### src/rtl/seq_divider_16_if.sv
`default_nettype none
// +----------------------------------------------------------------------------+
// | seq_divider_16_if : start/done handshake and operand/result bundle for the  |
// |                     sequential divider.  Rev 1.0                            |
// +----------------------------------------------------------------------------+
interface seq_divider_16_if #(
  parameter int WIDTH = 16
);
  logic             start;
  logic [WIDTH-1:0] dividend;
  logic [WIDTH-1:0] divisor;
  logic             busy;
  logic             done;
  logic [WIDTH-1:0] quotient;
  logic [WIDTH-1:0] remainder;
  logic             div_by_zero;

  modport master (
    output start, dividend, divisor,
    input  busy, done, quotient, remainder, div_by_zero
  );

  modport slave (
    input  start, dividend, divisor,
    output busy, done, quotient, remainder, div_by_zero
  );
endinterface
`default_nettype wire

### src/rtl/seq_divider_16.sv
`default_nettype none
// +----------------------------------------------------------------------------+
// | seq_divider_16 : multi-cycle unsigned restoring divider, one quotient bit   |
// |                  per clock, start/done handshake.  Rev 1.0                  |
// +----------------------------------------------------------------------------+
module seq_divider_16 #(
  parameter int WIDTH = 16
) (
  input  logic              clk,
  input  logic              rst_n,
  seq_divider_16_if.slave   bus
);

  localparam int                 c_CNT_W = $clog2(WIDTH);
  localparam logic [c_CNT_W-1:0] c_LAST  = c_CNT_W'(WIDTH - 1);

  typedef enum logic [1:0] {
    S_IDLE = 2'd0,
    S_RUN  = 2'd1,
    S_FIN  = 2'd2
  } state_t;

  state_t             r_state;
  state_t             w_state_next;
  logic               w_accept;
  logic               w_busy;
  logic               w_done;
  logic               w_last;

  logic [WIDTH-1:0]   r_q;
  logic [WIDTH-1:0]   r_d;
  // Partial remainder always stays below the divisor, so WIDTH bits suffice between iterations.
  logic [WIDTH-1:0]   r_r;
  logic [c_CNT_W-1:0] r_cnt;
  logic [WIDTH-1:0]   r_quotient;
  logic [WIDTH-1:0]   r_remainder;
  logic               r_dbz;

  logic [WIDTH:0]     w_r_shift;
  logic [WIDTH:0]     w_trial;
  logic [WIDTH-1:0]   w_r_next;
  logic [WIDTH-1:0]   w_q_next;

  assign w_r_shift = {r_r, r_q[WIDTH-1]};
  assign w_trial   = w_r_shift - {1'b0, r_d};
  assign w_r_next  = w_trial[WIDTH] ? w_r_shift[WIDTH-1:0] : w_trial[WIDTH-1:0];
  assign w_q_next  = {r_q[WIDTH-2:0], ~w_trial[WIDTH]};
  assign w_last    = (r_cnt == c_LAST);

  always_ff @(posedge clk) begin
    if (!rst_n) begin
      r_state <= S_IDLE;
    end else begin
      r_state <= w_state_next;
    end
  end

  always_comb begin
    w_state_next = r_state;
    w_accept     = 1'b0;
    w_busy       = 1'b0;
    w_done       = 1'b0;
    case (r_state)
      S_IDLE, S_FIN: begin
        w_done = (r_state == S_FIN);
        if (bus.start) begin
          w_accept     = 1'b1;
          w_state_next = (bus.divisor == '0) ? S_FIN : S_RUN;
        end else begin
          w_state_next = S_IDLE;
        end
      end
      S_RUN: begin
        w_busy = 1'b1;
        if (w_last) begin
          w_state_next = S_FIN;
        end
      end
      default: w_state_next = S_IDLE;
    endcase
  end

  always_ff @(posedge clk) begin
    if (!rst_n) begin
      r_q         <= '0;
      r_d         <= '0;
      r_r         <= '0;
      r_cnt       <= '0;
      r_quotient  <= '0;
      r_remainder <= '0;
      r_dbz       <= 1'b0;
    end else if (w_accept) begin
      r_q   <= bus.dividend;
      r_d   <= bus.divisor;
      r_r   <= '0;
      r_cnt <= '0;
      r_dbz <= 1'b0;
      // Divide-by-zero resolves immediately; otherwise old results hold until the run ends.
      if (bus.divisor == '0) begin
        r_quotient  <= '1;
        r_remainder <= bus.dividend;
        r_dbz       <= 1'b1;
      end
    end else if (r_state == S_RUN) begin
      r_q   <= w_q_next;
      r_r   <= w_r_next;
      r_cnt <= r_cnt + c_CNT_W'(1);
      if (w_last) begin
        r_quotient  <= w_q_next;
        r_remainder <= w_r_next;
      end
    end
  end

  assign bus.busy        = w_busy;
  assign bus.done        = w_done;
  assign bus.quotient    = r_quotient;
  assign bus.remainder   = r_remainder;
  assign bus.div_by_zero = r_dbz;

endmodule
`default_nettype wire

### src/flat_wrapper.sv
// flat-port wrapper written by rule: the top's interface ports become plain ports
module seq_divider_16_flat 
#(
  parameter int WIDTH = 16
)
  (clk, rst_n, bus_start, bus_dividend, bus_divisor, bus_busy, bus_done, bus_quotient, bus_remainder, bus_div_by_zero);
  seq_divider_16_if #(.WIDTH(WIDTH)) bus_i ();
  input  logic clk;
  input  logic rst_n;
  input wire logic [$bits(bus_i.start)-1:0] bus_start;
  input wire logic [$bits(bus_i.dividend)-1:0] bus_dividend;
  input wire logic [$bits(bus_i.divisor)-1:0] bus_divisor;
  output wire logic [$bits(bus_i.busy)-1:0] bus_busy;
  output wire logic [$bits(bus_i.done)-1:0] bus_done;
  output wire logic [$bits(bus_i.quotient)-1:0] bus_quotient;
  output wire logic [$bits(bus_i.remainder)-1:0] bus_remainder;
  output wire logic [$bits(bus_i.div_by_zero)-1:0] bus_div_by_zero;
  assign bus_i.start = bus_start;
  assign bus_i.dividend = bus_dividend;
  assign bus_i.divisor = bus_divisor;
  assign bus_busy = bus_i.busy;
  assign bus_done = bus_i.done;
  assign bus_quotient = bus_i.quotient;
  assign bus_remainder = bus_i.remainder;
  assign bus_div_by_zero = bus_i.div_by_zero;
  seq_divider_16 #(.WIDTH(WIDTH)) u_core (.clk(clk), .rst_n(rst_n), .bus(bus_i));
endmodule
### config.mk
export PLATFORM = asap7
export DESIGN_NAME = seq_divider_16_flat
export DESIGN_NICKNAME = d
export VERILOG_FILES = /design/src/rtl/seq_divider_16_if.sv /design/src/rtl/seq_divider_16.sv /design/src/flat_wrapper.sv
export SDC_FILE = /design/constraint.sdc
export NUM_CORES = 1
export LEC_CHECK = 0
export BUFFER_PORTS_ARGS = -buffer_cell BUFx2_ASAP7_75t_R
export CORE_AREA = 1 1 21.3 15.5
export CORNER = TC
export DETAILED_ROUTE_END_ITERATION = 8
export DIE_AREA = 0 0 22.3 16.5
export PLACE_DENSITY = 0.51
export SLEW_MARGIN = 20
export SYNTH_ARGS = -nofsm -noshare
export SYNTH_HDL_FRONTEND = slang
export SYNTH_SLANG_ARGS = --single-unit
### constraint.sdc
# times in ps, capacitances in fF
create_clock -name clk -period 570 [get_ports clk]
set_input_delay 57 -clock clk [delete_from_list [all_inputs] [get_ports clk]]
set_output_delay 57 -clock clk [all_outputs]
set_load 1 [all_outputs]
==> results of run 1 <==
worst reg2reg max path, stage delays in order (launching register included):
cell and delay [ps]:
DFFHQNx1 72, INVx1 66, NAND2x1 25, INVx1 14, BUFx3 35, AND2x2 50
AO21x1 81, AND3x1 39, AO21x1 20, OA21x2 23, OA21x2 21
layout by cell type, fill, tap and decap left out, drive strengths merged, types with 4 or more instances in the layout:
cell	instances
OA211	26
OA21	61
AO21	31
NOR2	6
NAND2	25
XNOR2	22
AND3	40
OAI21	4
OR2	14
BUF	86
AO221	21
AND2	37
INV	95
AO22	10
AND4	15
OA31	12
XOR2	8
AO32	21
OR3	24
OR4	8
DFFHQN	87
kinds of logic (layout without fill, tap and decap cells):
group | after synthesis | count (layout) | share of synthesized area, %
XOR/XNOR | 30 | 30 | 6.26
AND/OR/NAND/NOR | 172 | 172 | 20.8
adder cells (fa/ha/maj) | 4 | 4 | 0.775
buffers and inverters | 130 | 181 | 9.11
AO/OA/AOI/OAI | 194 | 194 | 30.2
flip-flops | 87 | 87 | 32.9
power by group through the flow:
stage | logic, W | registers, W | clock network [W]
global route | 0.000166 | 0.000200 | 0.000122
detailed placement | 0.000158 | 0.000207 | 0
floorplan | 0.000143 | 0.000205 | 0
global placement | 0.000159 | 0.000207 | 0
CTS | 0.000159 | 0.000199 | 0.000117
finish | 0.000158 | 0.000199 | 0.000114
through the flow:
step	worst slack [ps]	power [W]	std cells	util (%)
floorplan	165	0.000349	617	-
global placement	121	0.000366	758	28.5
detailed placement	120	0.000365	758	28.5
CTS	120	0.000475	774	29.1
global route	96.8	0.000488	774	29.1
finish	114	0.000472	774	29.1
registers in the layout, summed over array words and instances, names as in the netlist:
register	count
u_core.bus.quotient	16
u_core.bus.remainder	16
u_core.r_d	16
u_core.r_q	16
u_core.r_r	16
u_core.r_cnt	4
u_core.r_state	2
u_core.bus.div_by_zero	1
cell type report:
type | instances | area share (%)
clock buffer | 12 | 1.66
timing repair buffer | 74 | 6.48
inverter | 91 | 4.74
sequential | 87 | 30.1
tap | 106 | 3.66
clock inverter | 4 | 0.380
multi-input combinational | 400 | 53.0
worst max path at each step:
stage,startpoint,endpoint,slack [ps],cells past startpoint
after global routing,u_core.r_state[0]$_SDFFE_PN0P_,u_core.bus.remainder[13]$_SDFFE_PN0P_,97,10
final,u_core.r_state[0]$_SDFFE_PN0P_,u_core.bus.remainder[13]$_SDFFE_PN0P_,114,10
after detailed placement,u_core.r_state[0]$_SDFFE_PN0P_,u_core.bus.remainder[9]$_SDFFE_PN0P_,120,9
after global placement,u_core.r_d[0]$_SDFFE_PN0P_,u_core.bus.remainder[15]$_SDFFE_PN0P_,121,10
after floorplan,u_core.r_d[0]$_SDFFE_PN0P_,u_core.bus.remainder[15]$_SDFFE_PN0P_,165,11
after CTS,u_core.r_state[0]$_SDFFE_PN0P_,u_core.bus.remainder[12]$_SDFFE_PN0P_,120,9
routing by layer:
layer  vias to the layer above  global-route usage (%)  wire length (um)
M7                           -                       0                 0
M6                           0                       0                 0
M5                           0                    1.54                55
M4                          58                    2.10               144
M3                         321                    10.9               816
M2                        3263                    16.5               903
M1                        2262                       -                 -
==> results by group, run 1 <==
Run status
  – Status: complete, no violations

Clocking
  – # resized after CTS: 0
  – Setup Fix Bufs, Post-CTS: 0
  – CTS clk-pin slew, worst paths: 28 ps
  – H-tree depth: 3
  – CTS max path bufs: 2
  – CTS buffer count: 9
  – Root buf cell: BUFx4
  – Post-CTS Hold Buffers: 0
  – Worst-Skew Late Latency: 68 ps
  – CTS sink count: 87
  – CTS tree: built

Setup path
  – Worst-path cell chain: INVx1, NAND2x1, INVx1, BUFx3, AND2x2, AO21x1, AND3x1, AO21x1, OA21x2, OA21x2
  – Crit. End Element: register
  – Worst R2R Start: u_core.r_state[0]$_SDFFE_PN0P_
  – Reg-to-reg slack, setup: 114 ps
  – Req. time, crit path: 626 ps
  – Worst r2r path cells: 10
  – CP max FO: 18
  – CP max stage cell: AO21x1
  – Worst Path Arrival: 512 ps
  – Max stage delay on crit path: 80 ps
  – Startpoint types: register
  – RR Endpoint: u_core.bus.remainder[13]$_SDFFE_PN0P_
  – Cell family with most CP delay: compound AO/OA/AOI/OAI gates
  – CP Class: register to register
  – Worst path bufs/invs: 3

Flow run
  – Max Cap Viol: 0

Synth
  – Top post-synthesis cells by area: DFFHQNx1 33%, OA21x2 8.1%, INVx1 5.1%, AND3x1 4.5%, XNOR2x2 4.4%
  – Syn. warnings: 1
  – Leading register cell type out of synthesis: DFFHQNx1
  – #FFs+latches synth: 87
  – Register area share after synthesis: 32.9%
  – Syn_nets: 653
  – Synth top area share: 32.9%
  – Yosys cell types: 38
  – Async set-reset flop share out of synthesis: 0%
  – Gate Count Post-Synth: 617
  – Cell with the most instances after synthesis: INVx1
  – Mapped Area: 77.1 um^2
  – Syn_area_per_cell: 0.125 um^2
  – Leading area contributor after synthesis: DFFHQNx1
  – Synth cell count leaders: 90 x INVx1, 87 x DFFHQNx1, 61 x OA21x2, 40 x AND3x1, 34 x BUFx2

Global routing
  – Vias in the first global route: 5,259
  – GR Util All Layers: 6.34%
  – Global-route wire length before repair: 2.90 mm
  – Largest net degree at the start of global routing: 41
  – Grt total ovfl: 0

Power
  – Peak VDD IR: 1.13 mV
  – Comb power frac: 33.6%
  – Power Internal: 0.000315 W
  – Clock share of power: 24.2%
  – Cell Pwr Density: 5600 mW/mm^2
  – Switching share of power: 33.3%
  – Share of power burned in registers: 42.2%
  – Leak Pwr: 77.0 nW
  – P_sw: 0.000157 W

Die
  – I/O pins: 70
  – Initial Util: 26.6%
  – Total die area: 368 um^2
  – Die height: 16.5 um
  – Row cnt: 53
  – Core Region: 290 um^2
  – Die W: 22.3 um

Timing
  – Max-slew headroom: 54.7%
  – Worst-margin pin slew: 145 ps
  – Worst Skew: 5.21 ps
  – Final hold slack: 19.0 ps
  – Final TNS setup: 0 ps
  – Max Freq: 2.19 GHz
  – Final Hold Viols: 0
  – Tcrit/Tclk final: 80.0%
  – Crit path time final: 456 ps
  – RSZ-0062 raised after global routing: no
  – Setup violations, final: 0
  – Final Slew Violations: 0

Min path
  – WHS Path Cells: 2
  – HP Start: bus_divisor[3]
  – Hold Path Sink: u_core.r_d[3]$_SDFFE_PN0P_
  – Worst min path class: primary input to register

Routing
  – Routed wire length: 1.92 mm
  – Post-route ant nets: 0
  – Vias per Instance: 7.63
  – Total iterations of the first detailed-routing run: 4
  – Vias: 5,904
  – Detailed router's first-iteration violation count: 148
  – Avg WL per Cell: 2.48 um
  – DRC: 0

Layout
  – Area of the multi-input gates: 44.7 um^2
  – Fill cells: 1,376
  – Antenna diodes: 0
  – Layout Nets: 699
  – Finished Cell Area: 84.3 um^2
  – Area Overhead vs Synth: 9.40%
  – Share of cells above drive strength 1: 42.1%
  – Storage cell area: 25.4 um^2

Placement
  – Placer congestion estimate: 0.566
  – Dpl hpwl: 1.40 mm
  – Post-DP Area: 82.6 um^2
  – Port Buffers: 69
No activity file was read; power rests on OpenSTA's default activity.
==> inputs of run 2 (changes only) <==
--- a/config.mk
+++ b/config.mk
@@ -5,12 +5,13 @@
 export SDC_FILE = /design/constraint.sdc
 export NUM_CORES = 1
 export LEC_CHECK = 0
+export ABC_AREA = 1
 export BUFFER_PORTS_ARGS = -buffer_cell BUFx2_ASAP7_75t_R
-export CORE_AREA = 1 1 21.3 15.5
+export CORE_AREA = 1 1 21.5 15.6
 export CORNER = TC
 export DETAILED_ROUTE_END_ITERATION = 8
-export DIE_AREA = 0 0 22.3 16.5
-export PLACE_DENSITY = 0.51
+export DIE_AREA = 0 0 22.5 16.6
+export PLACE_DENSITY = 0.52
 export SLEW_MARGIN = 20
 export SYNTH_ARGS = -nofsm -noshare
 export SYNTH_HDL_FRONTEND = slang
==> constraint.sdc (replaced) <==
# times in ps, capacitances in fF
create_clock -name clk -period 409 [get_ports clk]
set_input_delay 40.9 -clock clk [delete_from_list [all_inputs] [get_ports clk]]
set_output_delay 40.9 -clock clk [all_outputs]
set_load 1 [all_outputs]
==> run 2 against run 1 <==
Effect of this change:
- critical path depth rose by 4
- final cell count rose by 4.5%
- routed wire length fell by 8.4%
- clock-buffer cell count rose by 4
- synthesized cell count rose by 2.1%
- register-to-register slack got worse by 84 ps
- worst hold slack got worse by 13 ps
- utilization rose by 0.92 points
- sequential power rose by 40%
- clock skew fell by 0.53 ps
- first-iteration DRC count fell by 34%
- power rose by 53%
- critical endpoint is now u_core.bus.remainder[6]$_SDFFE_PN0P_
==> results by group, run 2 <==
Synth
  – Leading area contributor after synthesis: DFFHQNx1
  – #FFs+latches synth: 87 (unchanged)
  – Mapped Area: 78.5 um^2 (+1.9%)
  – Async set-reset flop share out of synthesis: 0% (unchanged)
  – Syn. warnings: 1 (unchanged)
  – Yosys cell types: 31 (-18%)
  – Leading register cell type out of synthesis: DFFHQNx1
  – Cell with the most instances after synthesis: INVx1
  – Syn_nets: 666 (+2.0%)
  – Synth cell count leaders: 101 x INVx1, 87 x DFFHQNx1, 78 x AOI21x1, 50 x NAND2x1, 45 x NOR2x1
  – Top post-synthesis cells by area: DFFHQNx1 32%, AOI21x1 12%, INVx1 5.6%, NAND2x1 5.6%, OAI21x1 5.2%
  – Gate Count Post-Synth: 630 (+2.1%)
  – Syn_area_per_cell: 0.125 um^2 (-0.25%)
  – Synth top area share: 32.3% (-0.60 points)
  – Register area share after synthesis: 32.3% (-0.60 points)

Clocking
  – CTS max path bufs: 2 (unchanged)
  – # resized after CTS: 0 (unchanged)
  – Root buf cell: BUFx4
  – Post-CTS Hold Buffers: 7 (+7)
  – Worst-Skew Late Latency: 66 ps (-2 ps)
  – Setup Fix Bufs, Post-CTS: 0 (unchanged)
  – CTS buffer count: 9 (unchanged)
  – CTS tree: built
  – CTS sink count: 87 (unchanged)
  – H-tree depth: 3 (unchanged)
  – CTS clk-pin slew, worst paths: 27 ps (-2 ps)

Layout
  – Antenna diodes: 0 (unchanged)
  – Share of cells above drive strength 1: 32.4% (-9.6 points)
  – Fill cells: 1,386 (+0.73%)
  – Final Non-Filler Cells: 809 (+4.5%)
  – Area Overhead vs Synth: 12.0%
  – Leading cell type in the layout, fill and taps excluded: INVx1
  – Layout Nets: 734 (+5.0%)
  – Finished Cell Area: 87.9 um^2 (+4.3%)
  – Most frequent cells in the layout: 99 x INVx1, 87 x DFFHQNx1, 79 x BUFx2, 78 x AOI21x1, 50 x NAND2x1

Global routing
  – Grt total ovfl: 0 (unchanged)
  – Largest net degree at the start of global routing: 49 (+20%)
  – Global routing's busiest layer: M2
  – Global-route wire length before repair: 2.73 mm (-5.7%)
  – M2 Use GR: 16.0% (-0.44 points)
  – GRT M4 Usage: 1.87% (-0.23 points)
  – Vias in the first global route: 5,083 (-3.3%)
  – GR Util All Layers: 5.77% (-0.57 points)
  – M3 usage: 9.26% (-1.7 points)

Routing
  – Vias per Instance: 6.81 (-11%)
  – DRC: 0 (unchanged)
  – Total iterations of the first detailed-routing run: 4 (unchanged)
  – Routed wire length: 1.76 mm (-8.4%)
  – Detailed router's first-iteration violation count: 98 (-34%)
  – Post-route ant nets: 0 (unchanged)
  – Vias: 5,510 (-6.7%)
  – Avg WL per Cell: 2.17 um (-12%)

Setup path
  – CP max FO: 15 (-3)
  – Startpoint types: register
  – Req. time, crit path: 461 ps (-165 ps)
  – Worst Path Arrival: 430 ps (-82 ps)
  – CP Class: register to register
  – Crit. End Element: register

Power
  – Peak VDD IR: 2.23 mV (+98%)
  – Leak Pwr: 75.8 nW (-1.6%)
  – Cell Pwr Density: 8200 mW/mm^2 (+47%)

Placement
  – Post-DP Area: 85.2 um^2 (+3.1%)
  – Placer congestion estimate: 0.561 (-0.78%)
  – Dpl hpwl: 1.36 mm (-3.5%)
  – Dpl cells: 785 (+3.6%)
  – Port Buffers: 69 (unchanged)

Die
  – Die W: 22.5 um (+0.90%)
  – Core Region: 293 um^2 (+1.1%)
  – Die height: 16.6 um (+0.61%)
  – Initial Util: 26.8% (+0.21 points)
  – I/O pins: 70 (unchanged)
  – Total die area: 374 um^2 (+1.5%)
  – Row cnt: 53 (unchanged)

Timing
  – Max-slew headroom: 47.6% (-7.1 points)
  – Final Hold Viols: 0 (unchanged)
  – Crit path time final: 379 ps (-77.3 ps)
  – Worst-margin pin slew: 168 ps (+22.6 ps)
  – Setup violations, final: 0 (unchanged)
  – Max Freq: 2.64 GHz (+20%)
  – Worst Skew: 4.67 ps (-0.532 ps)
  – Final TNS setup: 0 ps (unchanged)
  – Tcrit/Tclk final: 92.5% (+13 points)
  – Final Slew Violations: 0 (unchanged)
  – RSZ-0062 raised after global routing: no

Min path
  – Worst min path class: primary input to register

Run status
  – Status: complete, no violations

Flow run
  – Max Cap Viol: 0 (unchanged)
-- run 2: cell types whose count changed after synthesis, moves of 15 or more --
cell / delta
AOI221x1: +16
NOR2x1: +39
OAI21x1: +31
AOI21x1: +75
NAND2x1: +25
AO221x1: -18
OA211x2: -17
AND3x1: -35
AO32x1: -21
AND4x1: -15
OA21x2: -28
-- run 2: area by class of cell --
| cell class | instances | area, um^2 | area share, % |
|---|---|---|---|
| well taps | 106 | 3.09 | 3.52 |
| clock buffers | 16 | 2.14 | 2.44 |
| multi-input cells | 405 | 45.7 | 52.0 |
| repair buffers | 91 | 7.01 | 7.98 |
| flip-flops and latches | 87 | 25.4 | 28.9 |
| inverters | 104 | 4.62 | 5.26 |
-- run 2: cell families (layout without fill, tap and decap cells) --
group,after synthesis,after routing,share of synthesized area [%]
DFF,87,87,32.3
buffers and inverters,138,211,9.51
and+or+nand+nor,155,155,18.5
xor gates and xnor gates,29,29,5.94
AOI/OAI and AO/OA,220,220,33.5
adders and majority gates,1,1,0.260
-- run 2: per-stage QoR --
step | hold slack, ps | utilization, % | setup WS [ps] | power [W]
CTS | 0.526 | 30.0 | 30.2 | 0.000726
finish | 5.62 | 30.0 | 30.5 | 0.000721
global placement | 58.7 | 29.1 | 34.4 | 0.000547
global route | 0.487 | 30.0 | 14.0 | 0.000747
floorplan | 47.9 | - | 47.1 | 0.000520
detailed placement | 59.4 | 29.1 | 31.6 | 0.000546
-- run 2: report_power, final --
group	leakage, nW	internal (W)	total [W]	switching, W
combinational	53.7	0.000104	0.000257	0.000154
clock	2.81	0.0000979	0.000185	0.0000875
sequential	19.3	0.000265	0.000279	0.0000133
total	75.8	0.000467	0.000721	0.000254
-- run 2: path summary, 6_finish.rpt --
path / start / end / slack, ps / cells after the start
max: u_core.r_d[0]$_SDFFE_PN0P_ / u_core.bus.remainder[6]$_SDFFE_PN0P_ / 30 / 14
min: bus_divisor[8] / u_core.r_d[8]$_SDFFE_PN0P_ / 6 / 2
max reg2reg: u_core.r_d[0]$_SDFFE_PN0P_ / u_core.bus.remainder[6]$_SDFFE_PN0P_ / 30 / 14
min reg2reg: u_core.bus.div_by_zero$_SDFFE_PN0P_ / u_core.bus.div_by_zero$_SDFFE_PN0P_ / 58 / 1
-- run 2: worst max-delay path, cell delays in order (launching register included) --
cell and delay, ps:
DFFHQNx1 60, INVx1 16, NAND2x1 17, INVx1 15
FAx1 22, INVx1 22, AOI21x1 21, OAI21x1 17
OAI21x1 20, AOI21x1 15, XOR2x2 38, BUFx3 40
AND2x2 34, OAI21x1 11, AOI21x1 17
-- run 2: metal layers --
| layer | vias to the layer above | wire length [um] |
|---|---|---|
| M3 | 233 | 716 |
| M7 | - | 0 |
| M6 | 0 | 0 |
| M4 | 45 | 118 |
| M2 | 3035 | 874 |
| M1 | 2197 | - |
| M5 | 0 | 48 |
==> inputs of run 3 (changes only) <==
--- a/config.mk
+++ b/config.mk
@@ -6,7 +6,7 @@
 export NUM_CORES = 1
 export LEC_CHECK = 0
 export ABC_AREA = 1
-export BUFFER_PORTS_ARGS = -buffer_cell BUFx2_ASAP7_75t_R
+export BUFFER_PORTS_ARGS = -buffer_cell BUFx3_ASAP7_75t_R
 export CORE_AREA = 1 1 21.5 15.6
 export CORNER = TC
 export DETAILED_ROUTE_END_ITERATION = 8
==> run 3 against run 2 <==
Effect of this change:
- first-iteration DRC count increased by 5.1%
- maximum frequency increased by 0.97%
- final cell count increased by 0.62%
- sequential share of layout area decreased by 0.50 points
- global-route usage increased by 0.12 points
- clock power increased by 3%
- critical endpoint is now u_core.bus.remainder[12]$_SDFFE_PN0P_
- largest power group unchanged
==> results by group, run 3 (same netlist as run 2, synthesis figures left out) <==
Clocking
  – CTS tree: built
  – CTS buffer count: 9 (unchanged)
  – Root buf cell: BUFx4
  – Setup Fix Bufs, Post-CTS: 0 (unchanged)
  – CTS max path bufs: 2 (unchanged)
  – CTS clk-pin slew, worst paths: 28 ps (about the same)
  – H-tree depth: 3 (unchanged)
  – Worst-Skew Late Latency: 67 ps (about the same)
  – CTS sink count: 87 (unchanged)

Setup path
  – CP Launch Point: u_core.r_d[0]$_SDFFE_PN0P_
  – CP Class: register to register
  – Startpoint types: register
  – Worst Path Arrival: 429 ps (about the same)
  – Worst R2R Start: u_core.r_d[0]$_SDFFE_PN0P_
  – CP max FO: 29 (+14)
  – RR Endpoint: u_core.bus.remainder[12]$_SDFFE_PN0P_
  – Worst r2r path cells: 14 (unchanged)
  – Req. time, crit path: 464 ps (+3 ps)
  – Reg-to-reg slack, setup: 34 ps (+4 ps)
  – Crit. End Element: register

Min path
  – WHS Path Cells: 4 (+2)
  – Hold Path Sink: u_core.r_q[6]$_SDFFE_PN0P_
  – HP Start: bus_dividend[6]
  – Worst min path class: primary input to register

Power
  – Leak Pwr: 79.9 nW (+5.4%)
  – Power, Total: 0.000729 W (+1.1%)
  – Cell Pwr Density: 8150 mW/mm^2 (-0.66%)
  – Peak VDD IR: 2.10 mV (-5.7%)

Layout
  – Final Non-Filler Cells: 814 (+0.62%)
  – Leading cell type in the layout, fill and taps excluded: INVx1
  – Layout Nets: 739 (+0.68%)
  – Fill cells: 1,366 (-1.4%)
  – Share of cells above drive strength 1: 32.9% (+0.48 points)
  – Area Overhead vs Synth: 13.9%
  – Post-layout util: 30.6% (+0.53 points)
  – Most frequent cells in the layout: 99 x INVx1, 87 x DFFHQNx1, 78 x AOI21x1, 75 x BUFx3, 50 x NAND2x1
  – Antenna diodes: 0 (unchanged)

Timing
  – Final Slew Violations: 0 (unchanged)
  – Worst-margin pin slew: 158 ps (-9.97 ps)
  – Worst Skew: 4.16 ps (-0.514 ps)
  – RSZ-0062 raised after global routing: no
  – Max Freq: 2.67 GHz (+0.97%)
  – Setup violations, final: 0 (unchanged)
  – Max-slew headroom: 50.7% (+3.1 points)
  – Final TNS setup: 0 ps (unchanged)
  – Crit path time final: 375 ps (-3.64 ps)
  – Final Hold Viols: 0 (unchanged)
  – Tcrit/Tclk final: 91.7% (-0.89 points)

Die
  – Core Region: 293 um^2 (unchanged)
  – Die height: 16.6 um (unchanged)
  – Die W: 22.5 um (unchanged)
  – I/O pins: 70 (unchanged)
  – Row cnt: 53 (unchanged)
  – Total die area: 374 um^2 (unchanged)
  – Initial Util: 26.8% (unchanged)

Global routing
  – Vias in the first global route: 5,081 (-0.039%)
  – Global-route wire length before repair: 2.76 mm (+0.77%)
  – Largest net degree at the start of global routing: 64 (+31%)
  – GR Util All Layers: 5.89% (+0.12 points)
  – Grt total ovfl: 0 (unchanged)

Routing
  – Detailed router's first-iteration violation count: 103 (+5.1%)
  – Routed wire length: 1.77 mm (+0.57%)
  – Vias per Instance: 6.70 (-1.7%)
  – Vias: 5,452 (-1.1%)
  – DRC: 0 (unchanged)
  – Post-route ant nets: 0 (unchanged)
  – Avg WL per Cell: 2.17 um (about the same)
  – Total iterations of the first detailed-routing run: 3 (-1)

Flow run
  – Max Cap Viol: 0 (unchanged)

Run status
  – Status: complete, no violations

Placement
  – Dpl cells: 782 (-0.38%)
  – Port Buffers: 69 (unchanged)
  – Dpl hpwl: 1.31 mm (-3.6%)
  – Placer congestion estimate: 0.549 (-2.3%)
run 3: worst max-delay path by stage:
stage          slack (ps)                                    end  cells after the start
2_1_floorplan          47  u_core.bus.remainder[13]$_SDFFE_PN0P_                     15
3_3_place_gp           39  u_core.bus.remainder[12]$_SDFFE_PN0P_                     14
3_5_place_dp           37  u_core.bus.remainder[12]$_SDFFE_PN0P_                     14
4_1_cts                37  u_core.bus.remainder[12]$_SDFFE_PN0P_                     14
5_1_grt                19            u_core.r_r[12]$_SDFFE_PP0P_                     14
6_report               34  u_core.bus.remainder[12]$_SDFFE_PN0P_                     14
run 3: worst max-delay path, stage by stage, from the launching register on:
cell      delay, ps
DFFHQNx1         59
INVx1            16
NAND2x1          17
INVx1            15
FAx1             22
INVx1            21
AOI21x1          20
OAI21x1          16
OAI21x1          20
AOI21x1          14
XOR2x2           36
BUFx10           32
AND2x2           34
OAI21x1          12
AOI21x1          16
run 3: layout make-up:
| type | count | area (um^2) | area share (%) |
|---|---|---|---|
| clock buffers | 16 | 2.19 | 2.44 |
| multi-input cells | 405 | 45.7 | 51.1 |
| well taps | 106 | 3.09 | 3.45 |
| flip-flops and latches | 87 | 25.4 | 28.4 |
| repair buffers | 96 | 8.51 | 9.52 |
| inverters | 104 | 4.62 | 5.17 |
run 3: repair_timing:
action / CTS / global route
endpoints found under the hold margin: 11 / 5
resized for setup: 0 / 0
hold buffers: 11 / 5
run 3: metal layers:
| layer | wire length [um] | GRT usage, % |
|---|---|---|
| M2 | 869 | 15.9 |
| M3 | 740 | 9.57 |
| M4 | 110 | 1.96 |
| M5 | 48 | 1.64 |
| M6 | 0 | 0 |
| M7 | 0 | 0 |
run 3: report_power, final:
part | internal (W) | leakage (nW) | total [W] | switching (W)
clock network | 0.000102 | 2.92 | 0.000191 | 0.0000897
registers | 0.000265 | 19.3 | 0.000278 | 0.0000131
logic | 0.000107 | 57.7 | 0.000260 | 0.000153
total | 0.000474 | 79.9 | 0.000729 | 0.000255
run 3: metrics by stage:
step           hold WS [ps]  cell area [um^2]  setup WS [ps]
4_1_cts              0.0340              89.1           36.9
2_1_floorplan          47.9              78.5           47.1
5_1_grt                3.40              89.5           18.5
3_5_place_dp           58.8              86.1           36.6
6_report               8.05              89.5           34.1
3_3_place_gp           59.3              86.1           39.2
